This design was run with modified .lib files in place of the original ASAP7 PDK's. Gate delays, capacitances and power were changed (see the excerpt below), so these are not the results of the original ASAP7. The PDK's .lef, .gds and wire RC files are unchanged.

[src/rtl/point_readout_scheduler.sv]
// Per-frame readout controller: triggers the centroid merge, snapshots the finder
// results and streams them as a framed, XOR-checksummed byte packet.
`timescale 1ns/1ps
module point_readout_scheduler #(
  parameter int MAX_POINTS = 4,
  parameter int FRAME_DIV  = 1,
  parameter int TIMEOUT    = 4096
) (
  input  logic        CLK,
  input  logic        RST,
  input  logic        VGA_VS,
  input  logic        ENABLE,
  input  logic        MERGE_DONE,
  input  logic [2:0]  POINT_COUNT,
  input  logic [63:0] POINTS_H,
  input  logic [63:0] POINTS_V,
  output logic        MERGE_START,
  output logic [7:0]  o_DATA,
  output logic        o_VALID,
  input  logic        i_READY,
  output logic [15:0] o_FRAME_ID,
  output logic [15:0] o_DROP_CNT,
  output logic        o_BUSY
);

  typedef enum logic [1:0] {IDLE, WAIT_MERGE, LATCH, SEND} state_t;

  localparam int TW = $clog2(TIMEOUT + 1);
  localparam int DW = $clog2(FRAME_DIV + 1);
  localparam logic [2:0] MAX_N = 3'(MAX_POINTS);

  state_t        state;
  logic          vs_q;
  logic [DW-1:0] dec_cnt;
  logic [TW-1:0] tmo_cnt;
  logic [2:0]    n;
  logic [63:0]   pts_h;
  logic [63:0]   pts_v;
  logic [4:0]    idx;
  logic [7:0]    chk;

  logic          vs_fall;
  logic          xfer;
  logic          tmo_hit;
  logic [4:0]    nidx;
  logic [4:0]    last_idx;
  logic [3:0]    body;
  logic [15:0]   h_word;
  logic [15:0]   v_word;
  logic [7:0]    chk_next;
  logic [7:0]    next_byte;
  logic [1:0]    drop_inc;
  logic [16:0]   drop_sum;

  assign vs_fall  = vs_q & ~VGA_VS;
  assign xfer     = o_VALID & i_READY;
  assign tmo_hit  = (state == WAIT_MERGE) && !MERGE_DONE && (tmo_cnt == TW'(TIMEOUT - 1));
  assign nidx     = idx + 5'd1;
  assign last_idx = 5'd3 + {n, 2'b00};
  // The 0xA5 sync byte is excluded from the checksum.
  assign chk_next = (idx == 5'd0) ? chk : (chk ^ o_DATA);
  assign body     = 4'(nidx - 5'd3);
  assign h_word   = pts_h[{body[3:2], 4'b0000} +: 16];
  assign v_word   = pts_v[{body[3:2], 4'b0000} +: 16];
  assign drop_inc = {1'b0, vs_fall && (state != IDLE)} + {1'b0, tmo_hit};
  assign drop_sum = {1'b0, o_DROP_CNT} + {15'b0, drop_inc};
  assign o_BUSY   = (state != IDLE);

  // NOTE: next_byte gets a value before any branch so no path leaves it unassigned
  // (an unassigned path would infer a latch).
  always_comb begin
    next_byte = chk_next;
    if (nidx == 5'd1) begin
      next_byte = o_FRAME_ID[7:0];
    end else if (nidx == 5'd2) begin
      next_byte = {5'b00000, n};
    end else if (nidx != last_idx) begin
      case (body[1:0])
        2'd0:    next_byte = h_word[15:8];
        2'd1:    next_byte = h_word[7:0];
        2'd2:    next_byte = v_word[15:8];
        default: next_byte = v_word[7:0];
      endcase
    end
  end

  // NOTE: all state uses non-blocking assignments so every register samples the
  // pre-edge values of the others, independent of statement order.
  always_ff @(posedge CLK or posedge RST) begin
    if (RST) begin
      state       <= IDLE;
      vs_q        <= 1'b0;
      dec_cnt     <= '0;
      tmo_cnt     <= '0;
      n           <= '0;
      pts_h       <= '0;
      pts_v       <= '0;
      idx         <= '0;
      chk         <= '0;
      MERGE_START <= 1'b0;
      o_DATA      <= '0;
      o_VALID     <= 1'b0;
      o_FRAME_ID  <= '0;
      o_DROP_CNT  <= '0;
    end else begin
      vs_q        <= VGA_VS;
      MERGE_START <= 1'b0;
      o_DROP_CNT  <= drop_sum[16] ? 16'hFFFF : drop_sum[15:0];
      case (state)
        IDLE: begin
          if (vs_fall && ENABLE) begin
            dec_cnt <= (dec_cnt == DW'(FRAME_DIV - 1)) ? '0 : dec_cnt + DW'(1);
            if (dec_cnt == '0) begin
              MERGE_START <= 1'b1;
              tmo_cnt     <= '0;
              state       <= WAIT_MERGE;
            end
          end
        end
        WAIT_MERGE: begin
          if (MERGE_DONE)   state   <= LATCH;
          else if (tmo_hit) state   <= IDLE;
          else              tmo_cnt <= tmo_cnt + TW'(1);
        end
        LATCH: begin
          n       <= (POINT_COUNT > MAX_N) ? MAX_N : POINT_COUNT;
          pts_h   <= POINTS_H;
          pts_v   <= POINTS_V;
          chk     <= '0;
          idx     <= '0;
          o_DATA  <= 8'hA5;
          o_VALID <= 1'b1;
          state   <= SEND;
        end
        default: begin
          if (xfer) begin
            if (idx == last_idx) begin
              o_VALID    <= 1'b0;
              o_FRAME_ID <= o_FRAME_ID + 16'd1;
              state      <= IDLE;
            end else begin
              idx    <= nidx;
              chk    <= chk_next;
              o_DATA <= next_byte;
            end
          end
        end
      endcase
    end
  end

endmodule

[config.mk]
export PLATFORM = asap7
export DESIGN_NAME = point_readout_scheduler
export DESIGN_NICKNAME = d
export VERILOG_FILES = /design/src/rtl/point_readout_scheduler.sv
export SDC_FILE = /design/constraint.sdc
export NUM_CORES = 1
export LEC_CHECK = 0
export ABC_CLOCK_PERIOD_IN_PS = 865
export BUFFER_PORTS_ARGS = -buffer_cell BUFx2_ASAP7_75t_R
export CORE_UTILIZATION = 40
export CORNER = TC
export DETAILED_ROUTE_END_ITERATION = 10
export GPL_ROUTABILITY_DRIVEN = 1
export GPL_TIMING_DRIVEN = 0
export PLACE_DENSITY = 0.7
export SYNTH_ARGS = -nofsm -noshare
export SYNTH_HDL_FRONTEND = slang
export SYNTH_SLANG_ARGS = --single-unit
export TC_NLDM_LIB_FILES = /design/modified/asap7sc7p5t_AO_RVT_TT_nldm_211120.lib /design/modified/asap7sc7p5t_INVBUF_RVT_TT_nldm_220122.lib /design/modified/asap7sc7p5t_OA_RVT_TT_nldm_211120.lib /design/modified/asap7sc7p5t_SIMPLE_RVT_TT_nldm_211120.lib /design/modified/asap7sc7p5t_SEQ_RVT_TT_nldm_220123.lib
[constraint.sdc]
# times in ps, capacitances in fF
create_clock -name CLK -period 865 [get_ports CLK]
set_clock_uncertainty 20 [all_clocks]
set_input_delay 43.25 -clock CLK [delete_from_list [all_inputs] [get_ports CLK]]
set_output_delay 43.25 -clock CLK [all_outputs]
set_load 5 [all_outputs]
[asap7_excerpts/config.mk]
# Some lines of asap7/config.mk
# The design's config.mk overrides what is set with ?=.
export DONT_USE_CELLS          = *x1p*_ASAP7* *xp*_ASAP7*
export DONT_USE_CELLS          += SDF* ICG*
export MIN_ROUTING_LAYER       ?= M2
export MIN_CLK_ROUTING_LAYER   ?= M4
export MAX_ROUTING_LAYER       ?= M7
[asap7_excerpts/tech.lef]
# Some lines of asap7/lef/asap7_tech_1x_201209.lef
LAYER M2
  TYPE ROUTING ;
  DIRECTION HORIZONTAL ;
  WIDTH 0.018 ;
  PITCH 0.045 0.036 ;
END M2
LAYER M3
  TYPE ROUTING ;
  DIRECTION VERTICAL ;
  PITCH 0.036 ;
  WIDTH 0.018 ;
END M3
LAYER M4
  TYPE ROUTING ;
  DIRECTION HORIZONTAL ;
  PITCH 0.048 ;
  WIDTH 0.024 ;
END M4
LAYER M5
  TYPE ROUTING ;
  DIRECTION VERTICAL ;
  PITCH 0.048 ;
  WIDTH 0.024 ;
END M5
LAYER M6
  TYPE ROUTING ;
  DIRECTION HORIZONTAL ;
  PITCH 0.064 ;
  WIDTH 0.032 ;
END M6
LAYER M7
  TYPE ROUTING ;
  DIRECTION VERTICAL ;
  PITCH 0.064 ;
  WIDTH 0.032 ;
  TYPE ROUTING ;
  DIRECTION VERTICAL ;
END M7
# Some lines of asap7/lef/asap7sc7p5t_28_R_1x_220121a.lef
SITE asap7sc7p5t
  CLASS CORE ;
  SIZE 0.054 BY 0.270 ;
END asap7sc7p5t
[asap7_excerpts/setRC.tcl]
# Some lines of asap7/setRC.tcl
# Resistance in kohm and capacitance in fF, per um of wire. Final timing uses extracted values instead.
set_layer_rc -layer M2 -resistance 4.62311E-02 -capacitance 1.84542E-01
set_layer_rc -layer M3 -resistance 3.63251E-02 -capacitance 1.53955E-01
set_layer_rc -layer M4 -resistance 2.03083E-02 -capacitance 1.89434E-01
set_layer_rc -layer M5 -resistance 1.93005E-02 -capacitance 1.71593E-01
set_layer_rc -layer M6 -resistance 1.18619E-02 -capacitance 1.76146E-01
set_layer_rc -layer M7 -resistance 1.25311E-02 -capacitance 1.47030E-01
set_wire_rc -signal -resistance 3.23151E-02 -capacitance 1.73323E-01
set_wire_rc -clock -resistance 5.13971E-02 -capacitance 1.44549E-01
[asap7_excerpts/modified/cells.lib]
/* modified .lib (not the original values) */
/* Excerpt of the modified library that the flow read. Cells: for some kinds of gate, the type with
   the most instances after synthesis. Some cells of the worst setup path after layout are included.
   Delay tables are given for some arcs of that path, cut to the rows and columns near its slews and
   loads. Where several tables fit an arc's edges, the slowest sets its delay; tables that set no
   delay on this path are left out. Further tables are examples, with their first few index points
   only. All files have the units and conditions of the first. Other cells, attributes and tables
   are omitted. */
/* /design/modified/asap7sc7p5t_AO_RVT_TT_nldm_211120.lib (modified) */
library (asap7sc7p5t_AO_RVT_TT_nldm_211120) {
  delay_model : table_lookup;
  capacitive_load_unit (1,ff);
  leakage_power_unit : "1pW";
  time_unit : "1ps";
  voltage_unit : "1V";
  nom_voltage : 0.7;
  lu_table_template (delay_template_7x7_x1) {
    variable_1 : input_net_transition;
    variable_2 : total_output_net_capacitance;
  }
  cell (AO21x1_ASAP7_75t_R) {
    area : 0.08748;
    leakage_power () {
      value : 160.16;
    }
    pin (Y) {
      direction : output;
      function : "(A1 * A2) + (B)";
      timing () {
        related_pin : "A1";
        timing_sense : positive_unate;
        timing_type : combinational;
        cell_rise (delay_template_7x7_x1) {
          index_1 ("5, 10, 20");
          index_2 ("0.72, 1.44");
          values ( \
            "23.2233, 27.7815", \
            "24.7664, 29.3224", \
            "27.601, 32.1617" \
          );
        }
      }
    }
    pin (A1) {
      direction : input;
      capacitance : 0.517103;
    }
    pin (A2) {
      direction : input;
      capacitance : 0.530119;
    }
    pin (B) {
      direction : input;
      capacitance : 0.530785;
    }
  }
}
/* /design/modified/asap7sc7p5t_INVBUF_RVT_TT_nldm_220122.lib (modified) */
library (asap7sc7p5t_INVBUF_RVT_TT_nldm_211120) {
  lu_table_template (delay_template_7x7_x1) {
    variable_1 : input_net_transition;
    variable_2 : total_output_net_capacitance;
  }
  cell (BUFx2_ASAP7_75t_R) {
    area : 0.0729;
    leakage_power () {
      value : 221.01;
    }
    pin (Y) {
      direction : output;
      function : "A";
    }
    pin (A) {
      direction : input;
      capacitance : 0.475508;
    }
  }
  cell (BUFx3_ASAP7_75t_R) {
    area : 0.08748;
    pin (Y) {
      direction : output;
      function : "A";
      timing () {
        related_pin : "A";
        timing_sense : positive_unate;
        timing_type : combinational;
        cell_rise (delay_template_7x7_x1) {
          index_1 ("5, 10");
          index_2 ("1.44, 2.88");
          values ( \
            "11.962, 13.8395", \
            "13.3442, 15.2124" \
          );
        }
      }
    }
    pin (A) {
      direction : input;
      capacitance : 0.560335;
    }
  }
  cell (INVx1_ASAP7_75t_R) {
    area : 0.04374;
    leakage_power () {
      value : 89.0163;
    }
    pin (Y) {
      direction : output;
      function : "!A";
      timing () {
        related_pin : "A";
        timing_sense : negative_unate;
        timing_type : combinational;
        cell_rise (delay_template_7x7_x1) {
          index_1 ("5, 10, 20");
          index_2 ("0.72, 1.44, 2.88");
          values ( \
            "5.45665, 7.77459, 12.3046", \
            "6.87249, 9.17656, 13.6772", \
            "9.15863, 12.0622, 16.72" \
          );
        }
      }
    }
    pin (A) {
      direction : input;
      capacitance : 0.52074;
    }
  }
}
/* /design/modified/asap7sc7p5t_OA_RVT_TT_nldm_211120.lib (modified) */
library (asap7sc7p5t_OA_RVT_TT_nldm_211120) {
  lu_table_template (delay_template_7x7_x1) {
    variable_1 : input_net_transition;
    variable_2 : total_output_net_capacitance;
  }
  power_lut_template (power_template_7x7_x1) {
    variable_1 : input_transition_time;
    variable_2 : total_output_net_capacitance;
  }
  cell (OA21x2_ASAP7_75t_R) {
    area : 0.10206;
    leakage_power () {
      value : 307.632;
    }
    pin (Y) {
      direction : output;
      function : "(A1 * B) + (A2 * B)";
      timing () {
        related_pin : "A1";
        timing_sense : positive_unate;
        timing_type : combinational;
        cell_rise (delay_template_7x7_x1) {
          index_1 ("5, 10, 20");
          index_2 ("1.44, 2.88, 5.76");
          values ( \
            "26.0833, 30.6437, 38.5592", \
            "27.964, 32.5214, 40.427", \
            "32.0575, 36.5457, 44.4652" \
          );
        }
      }
      internal_power () {
        related_pin : "B";
        when : "(!A1 * A2)";
        rise_power (power_template_7x7_x1) {
          index_1 ("5, 10, 20");
          index_2 ("1.44, 2.88, 5.76");
          values ( \
            "0.264313, 0.277086, 0.290045", \
            "0.258678, 0.271066, 0.284356", \
            "0.252311, 0.258045, 0.27248" \
          );
        }
      }
    }
    pin (A1) {
      direction : input;
      capacitance : 0.504762;
    }
    pin (A2) {
      direction : input;
      capacitance : 0.532251;
    }
    pin (B) {
      direction : input;
      capacitance : 0.521115;
    }
  }
}
/* /design/modified/asap7sc7p5t_SIMPLE_RVT_TT_nldm_211120.lib (modified) */
library (asap7sc7p5t_SIMPLE_RVT_TT_nldm_211120) {
  lu_table_template (delay_template_7x7_x1) {
    variable_1 : input_net_transition;
    variable_2 : total_output_net_capacitance;
  }
  power_lut_template (power_template_7x7_x1) {
    variable_1 : input_transition_time;
    variable_2 : total_output_net_capacitance;
  }
  cell (AND2x2_ASAP7_75t_R) {
    area : 0.08748;
    leakage_power () {
      value : 349.001;
    }
    pin (Y) {
      direction : output;
      function : "(A * B)";
    }
    pin (A) {
      direction : input;
      capacitance : 0.381828;
    }
    pin (B) {
      direction : input;
      capacitance : 0.415794;
    }
  }
  cell (AND4x1_ASAP7_75t_R) {
    area : 0.10206;
    pin (Y) {
      direction : output;
      function : "(A * B * C * D)";
      timing () {
        related_pin : "D";
        timing_sense : positive_unate;
        timing_type : combinational;
        cell_rise (delay_template_7x7_x1) {
          index_1 ("5, 10, 20");
          index_2 ("1.44, 2.88, 5.76");
          values ( \
            "36.1114, 43.5869, 56.7285", \
            "37.0829, 44.5526, 57.698", \
            "38.7432, 46.2078, 59.3452" \
          );
        }
      }
    }
    pin (A) {
      direction : input;
      capacitance : 0.46975;
    }
    pin (B) {
      direction : input;
      capacitance : 0.436492;
    }
    pin (C) {
      direction : input;
      capacitance : 0.43395;
    }
    pin (D) {
      direction : input;
      capacitance : 0.448545;
    }
  }
  cell (FAx1_ASAP7_75t_R) {
    area : 0.20412;
    leakage_power () {
      value : 509.254;
    }
    pin (CON) {
      direction : output;
      function : "(!A * !B) + (!A * !CI) + (!B * !CI)";
      timing () {
        related_pin : "CI";
        timing_sense : negative_unate;
        timing_type : combinational;
        when : "(A * !B)";
        cell_fall (delay_template_7x7_x1) {
          index_1 ("10, 20, 40");
          index_2 ("1.44, 2.88, 5.76, 11.52");
          values ( \
            "27.6936, 39.2805, 62.2564, 107.974", \
            "32.0148, 43.7323, 66.573, 112.477", \
            "40.9569, 52.666, 75.7823, 121.582" \
          );
        }
      }
    }
    pin (SN) {
      direction : output;
      function : "(A * B * !CI) + (A * !B * CI) + (!A * B * CI) + (!A * !B * !CI)";
    }
    pin (A) {
      direction : input;
      capacitance : 1.40676;
    }
    pin (B) {
      direction : input;
      capacitance : 1.53747;
    }
    pin (CI) {
      direction : input;
      capacitance : 1.15073;
    }
  }
  cell (NAND2x1_ASAP7_75t_R) {
    area : 0.08748;
    leakage_power () {
      value : 116.781;
    }
    pin (Y) {
      direction : output;
      function : "(!A) + (!B)";
      timing () {
        related_pin : "A";
        timing_sense : negative_unate;
        timing_type : combinational;
        cell_rise (delay_template_7x7_x1) {
          index_1 ("5, 10");
          index_2 ("0.72, 1.44");
          values ( \
            "10.0658, 12.9411", \
            "11.7297, 14.6994" \
          );
        }
      }
      internal_power () {
        related_pin : "B";
        rise_power (power_template_7x7_x1) {
          index_1 ("5, 10, 20");
          index_2 ("0.72, 1.44");
          values ( \
            "0.197773, 0.20564", \
            "0.189992, 0.196156", \
            "0.182295, 0.186985" \
          );
        }
      }
    }
    pin (A) {
      direction : input;
      capacitance : 0.851557;
    }
    pin (B) {
      direction : input;
      capacitance : 0.851685;
    }
  }
  cell (NOR2x1_ASAP7_75t_R) {
    area : 0.08748;
    leakage_power () {
      value : 211.722;
    }
    pin (Y) {
      direction : output;
      function : "(!A * !B)";
      timing () {
        related_pin : "A";
        timing_sense : negative_unate;
        timing_type : combinational;
        cell_rise (delay_template_7x7_x1) {
          index_1 ("40, 80");
          index_2 ("0.72, 1.44, 2.88");
          values ( \
            "14.3914, 17.7267, 23.5218", \
            "17.9313, 22.3537, 29.6425" \
          );
        }
      }
    }
    pin (A) {
      direction : input;
      capacitance : 0.901224;
    }
    pin (B) {
      direction : input;
      capacitance : 0.915462;
    }
  }
  cell (OR3x1_ASAP7_75t_R) {
    area : 0.08748;
    leakage_power () {
      value : 159.046;
    }
    pin (Y) {
      direction : output;
      function : "(A) + (B) + (C)";
    }
    pin (A) {
      direction : input;
      capacitance : 0.485037;
    }
    pin (B) {
      direction : input;
      capacitance : 0.453511;
    }
    pin (C) {
      direction : input;
      capacitance : 0.453745;
    }
  }
  cell (OR3x2_ASAP7_75t_R) {
    area : 0.10206;
    pin (Y) {
      direction : output;
      function : "(A) + (B) + (C)";
      timing () {
        related_pin : "C";
        timing_sense : positive_unate;
        timing_type : combinational;
        cell_fall (delay_template_7x7_x1) {
          index_1 ("10, 20, 40");
          index_2 ("2.88, 5.76");
          values ( \
            "47.9838, 55.8328", \
            "50.395, 58.2837", \
            "55.0131, 62.8832" \
          );
        }
      }
    }
    pin (A) {
      direction : input;
      capacitance : 0.484997;
    }
    pin (B) {
      direction : input;
      capacitance : 0.451912;
    }
    pin (C) {
      direction : input;
      capacitance : 0.475985;
    }
  }
  cell (TIEHIx1_ASAP7_75t_R) {
    area : 0.04374;
    leakage_power () {
      value : 2.20085;
    }
    pin (H) {
      direction : output;
      function : "1";
    }
  }
  cell (XNOR2x2_ASAP7_75t_R) {
    area : 0.16038;
    leakage_power () {
      value : 477.805;
    }
    pin (Y) {
      direction : output;
      function : "(A * B) + (!A * !B)";
      timing () {
        related_pin : "A";
        timing_sense : positive_unate;
        timing_type : combinational;
        when : "B";
        cell_rise (delay_template_7x7_x1) {
          index_1 ("5, 10");
          index_2 ("1.44, 2.88, 5.76");
          values ( \
            "31.5052, 36.8221, 45.953", \
            "33.1663, 38.4826, 47.6153" \
          );
        }
      }
    }
    pin (A) {
      direction : input;
      capacitance : 0.787851;
    }
    pin (B) {
      direction : input;
      capacitance : 0.761682;
    }
  }
}
/* /design/modified/asap7sc7p5t_SEQ_RVT_TT_nldm_220123.lib (modified) */
library (asap7sc7p5t_SEQ_RVT_TT_nldm_220123) {
  lu_table_template (delay_template_7x7) {
    variable_1 : input_net_transition;
    variable_2 : total_output_net_capacitance;
  }
  power_lut_template (passive_power_template_7x1) {
    variable_1 : input_transition_time;
  }
  cell (DFFASRHQNx1_ASAP7_75t_R) {
    area : 0.37908;
    leakage_power () {
      value : 732.93;
    }
    pin (QN) {
      direction : output;
      function : "IQN";
      timing () {
        related_pin : "CLK";
        timing_sense : non_unate;
        timing_type : rising_edge;
        cell_fall (delay_template_7x7) {
          index_1 ("10, 20, 40");
          index_2 ("2.88, 5.76");
          values ( \
            "62.7403, 74.9608", \
            "65.7986, 78.0213", \
            "70.9562, 83.1826" \
          );
        }
      }
    }
    pin (CLK) {
      direction : input;
      capacitance : 0.36569;
      internal_power () {
        when : "(!D * !RESETN * !SETN * !QN)";
        rise_power (passive_power_template_7x1) {
          index_1 ("5, 10");
          values ( \
            "0.37916, 0.375033" \
          );
        }
      }
    }
    pin (D) {
      direction : input;
      capacitance : 0.443726;
    }
    pin (RESETN) {
      direction : input;
      capacitance : 0.584434;
    }
    pin (SETN) {
      direction : input;
      capacitance : 0.852766;
    }
    ff (IQN,IQNN) {
      clear : "!SETN";
      clocked_on : "CLK";
      next_state : "!D";
      preset : "!RESETN";
    }
  }
}
The following results are with the modified .lib, not the original.
# == Use of the excerpt's cells after synthesis ==
# synth_cell_usage
cell_type,count,area_um2
DFFASRHQNx1,202,76.574
NAND2x1,161,14.084
OA21x2,152,15.513
INVx1,95,4.155
BUFx2,70,5.103
OR3x1,56,4.899
AND2x2,33,2.887
AO21x1,33,2.887
XNOR2x2,27,4.330
NOR2x1,17,1.487
AND4x1,12,1.225
BUFx3,3,0.262
FAx1,1,0.204
OR3x2,1,0.102
TIEHIx1,1,0.044
other types (21),201,23.649
all cells,1065,157.406

# == Slew, load and delay along the final worst setup path ==
# With extracted wires. A load is pins plus wire; the timer also models wire resistance, so a delay can differ from the table's value at that load.
# layout_launch
path_type,flip-flop to flip-flop
launch_clk_at_ps,73.7
# layout_path_arcs
cell_type,arc,edge_in_out,wire_delay_in_ps,input_slew_ps,load_cap_fF,cell_delay_ps,out_arrival_ps
DFFASRHQNx1,CLK->QN,rise->fall,0.0,10.8,4.39,69.0,142.7
OR4x1,A->Y,fall->fall,0.5,46.0,4.59,70.2,213.5
OR4x1,D->Y,fall->fall,0.4,50.4,4.79,73.8,287.6
NOR2x1,A->Y,fall->rise,0.8,52.4,1.11,17.5,305.8
AND4x1,D->Y,rise->rise,0.1,17.5,1.57,38.9,344.8
FAx1,CI->CON,rise->fall,0.2,23.9,3.34,48.9,393.8
OR5x1,E->Y,fall->fall,0.5,75.4,3.42,83.3,477.7
OR5x1,E->Y,fall->fall,0.4,43.8,3.05,76.6,554.7
OR4x1,D->Y,fall->fall,0.6,40.1,3.23,65.3,620.6
OR3x2,C->Y,fall->fall,0.3,38.2,5.22,60.8,681.7
NOR3x2,C->Y,fall->rise,0.3,34.0,3.00,18.6,700.6
BUFx4f,A->Y,rise->rise,0.4,26.2,6.98,21.0,722.0
OR2x2,A->Y,rise->rise,1.4,16.7,0.63,24.8,748.2
BUFx3,A->Y,rise->rise,0.1,9.1,0.65,12.1,760.3
# layout_capture
t_arrival_ps,760.3
required_ps,902.3
setup_slack_ps,142.0

The following results are with the modified .lib, not the original.
==> impl_metrics.yaml <==
global_route:
  grt_use_total_pct: 10.7
  first_global_vias: 12400
  grt_max_degree: 81
  grt_pass1_wl_um: 6580
  grt_overflow_total: 0
cells_and_area:
  final_cell_area_um2: 215
  area_delta_synth_final_pct: 36.7
  diodes: 0
  drive_above_1_share_pct: 51.2
  final_util_pct: 55.2
  finalNetCount: 1949
clocking:
  cts_tree: "done"
  cts_root_buffer: "BUFx4"
  postCtsSetupBuffers: 0
  clk_path_buf_depth: 3
  clk_latency_ps: 74
  htreeDepth: 1
  cts_buffers: 26
  clk_pin_slew_worst_paths_ps: 11
  cts_sinks: 202
  cts_resized: 0
  cts_hold_buf: 262
yosys:
  synth_area_um2: 157
  ys_types: 36
  synth-xor-area-share_pct: 4.00
  synth_most_common_cell: "DFFASRHQNx1"
  yosys.area_share.simple_pct: 20.2
  synth_top_area_share_pct: 48.6
  synthTopCellsByCount: "202 x DFFASRHQNx1, 161 x NAND2x1, 152 x OA21x2, 95 x INVx1, 70 x BUFx2"
  yosysSeqAreaShare_pct: 48.6
  synthAdderAreaFrac_pct: 0.130
  yosysWarnings: 1
  synth_flop_cell: "DFFASRHQNx1"
  synth_compound_area_share_pct: 20.8
  netlist_top_cells_area: "DFFASRHQNx1 49%, OA21x2 9.9%, NAND2x1 8.9%, BUFx2 3.2%, OR3x1 3.1%"
  synth_comb_area_leader: "compound AO/OA/AOI/OAI gates"
  synth-seq-cells: 202
  synth_top_cell_by_area: "DFFASRHQNx1"
  avgSynthCellArea_um2: 0.148
  async_flop_share_pct: 100
  postSynthCellCount: 1065
routing:
  wl_m3_um: 2180
  wl_m2_um: 1560
  totalWireLength_um: 4380
  num_vias: 13400
  ant_nets: 0
  drtIter0Drc: 256
  m4_wirelength_um: 491
  drcViolationCount: 0
  drt-vias-per-instance: 6.81
  wire_per_inst_um: 2.22
  drtPass1Iterations: 4
job:
  maxCapViolations: 0
setup_path:
  cp_cell_sequence: "OR4x1 > OR4x1 > NOR2x1 > AND4x1 > FAx1 > OR5x1 > OR5x1 > OR4x1 > OR3x2 > NOR3x2 > BUFx4f > OR2x2 > BUFx3"
  crit_family: "simple AND/OR/NAND/NOR gates"
  reg2reg_from: "tmo_cnt[0]"
  crit_fanout: 10
  cp.required_ps: 902
  crit_slowest_cell: "OR5x1"
  start_kind: "flop"
  critPathKind: "flop to flop"
  r2r_end: "o_DROP_CNT[12]"
  end_kind: "flop"
  slowest_delay_ps: 83
  r2r_cells: 13
  crit_buf_inv: 2
  crit_top_cell: "OR4x1"
  crit_arrival_ps: 760
  reg2reg_setup_slack_ps: 142
die:
  io_pins: 180
  core_um2: 390
  die_w_um: 21.8
  die-area_um2: 477
  fp-row-count: 73
  start_util_pct: 40.4
  dieHeight_um: 21.8
timing:
  fin_hold_ws_ps: 0.915
  slew_violations: 0
  fmax_mhz: 1380
  tightest_slew_ps: 157
  rsz0062_at_grt: "no"
  setup_tns_ps: 0
  maxSlewHeadroom_pct: 51.0
  layout_min_cycle_time_ps: 723
  fin_crit_sh_pct: 83.6
  setup_slack_ps: 142
  finalHoldViolations: 0
  finalSetupViolCount: 0
pwr:
  pwr_density_cell_nw_per_um2: 8520
  peakVddDrop_mv: 2.30
  leakage_nw: 298
placed_design:
  place_ws_ps: 149
  post_dp_cell_area_um2: 184
  io_buffers: 179
  dp_hpwl_um: 3070
  place_congestion: 0.578
worst_hold_path:
  hp-class: "input port to async pin"
run_status:
  status: "completed"
==> worst max-delay path by stage <==
stage               depth (start not counted)        endpoint       start  slack, ps
floorplan                                  13  o_DROP_CNT[12]  tmo_cnt[1]        199
global placement                           13  o_DROP_CNT[12]  tmo_cnt[1]        157
detailed placement                         13  o_DROP_CNT[12]  tmo_cnt[0]        149
CTS                                        13  o_DROP_CNT[12]  tmo_cnt[0]        144
global route                               13  o_DROP_CNT[12]  tmo_cnt[0]        117
finish                                     13  o_DROP_CNT[12]  tmo_cnt[0]        142
==> cell families (layout without fill, tap and decap cells) <==
group	Yosys count	after routing
xor gates and xnor gates	39	39
and+or+nand+nor	350	350
adders and majority gates	1	1
other	1	202
AOI/OAI and AO/OA	302	302
DFF	202	202
buffers and inverters	170	731
==> where the power goes <==
part / switching, W / internal [W] / total, W
Sequential: 0.0000849 / 0.000615 / 0.000700
Combinational: 0.000318 / 0.000520 / 0.000837
Clock: 0.0000874 / 0.000210 / 0.000297
==> area by class of cell <==
cell class / count / area, um^2
tie: 202 / 8.84
timing repair buffer: 517 / 38.2
sequential: 202 / 76.6
tap: 146 / 4.26
buffer: 75 / 5.63
clock inverter: 1 / 0.0875
fill: 1954 / 174
inverter: 95 / 4.20
multi-input combinational: 692 / 71.0
clock buffer: 43 / 6.39
==> sequential cells by signal (all words and copies together), names as in the netlist <==
name / count
o_DROP_CNT: 16
n: 3
o_FRAME_ID: 16
idx: 5
o_DATA: 8
pts_v: 64
vs_q: 1
o_VALID: 1
pts_h: 64
tmo_cnt: 13
chk: 8
MERGE_START: 1
state: 2
==> per-stage QoR <==
stage | total power (W) | std cells
after global placement | 0.00146 | 1591
after CTS | 0.00182 | 1899
after floorplan | 0.00134 | 1266
final | 0.00183 | 1973
after detailed placement | 0.00146 | 1593
after global routing | 0.00188 | 1973
==> per-layer routing <==
layer  GRT usage (%)  vias up  part of all wire [%]
M7                 0        -                     0
M6                 0        0                     0
M5              2.69        0                   3.5
M4              2.44      164                    11
M3              22.3     1007                    50
M2              25.0     7362                    36
M1                 -     4894                     -
==> worst min-delay path: stages <==
cell     delay [ps]
BUFx2            11
BUFx2            13
BUFx2            13
BUFx2            14
INVx4             5
BUFx16f          16
==> placed cells by master (no fill, tap or decap) <==
cell           n
BUFx4f         1
TIEHIx1      202
AND2x2        33
XNOR2x2       27
BUFx2        594
AOI21x1        6
OR5x1         15
NOR2x1        17
BUFx3          3
XOR2x2         9
OA21x2       152
FAx1           1
OR3x1         56
OR3x2          1
AO221x1        5
AO32x1        10
XNOR2x1        3
OA22x2        12
OA211x2       36
AOI211x1       1
BUFx6f         1
BUFx4          3
AND3x1        16
AO21x1        33
AND5x1         2
BUFx16f        2
NOR3x2         1
AO22x1         4
NAND2x1      161
AND4x1        12
OAI22x1        6
OR4x1         17
OR2x2         19
AO21x2         8
AOI22x1        1
OAI21x1       28
INVx1         94
DFFASRHQNx1  202
BUFx8         31
INVx4          2
Power figures use the tool's default switching activity.
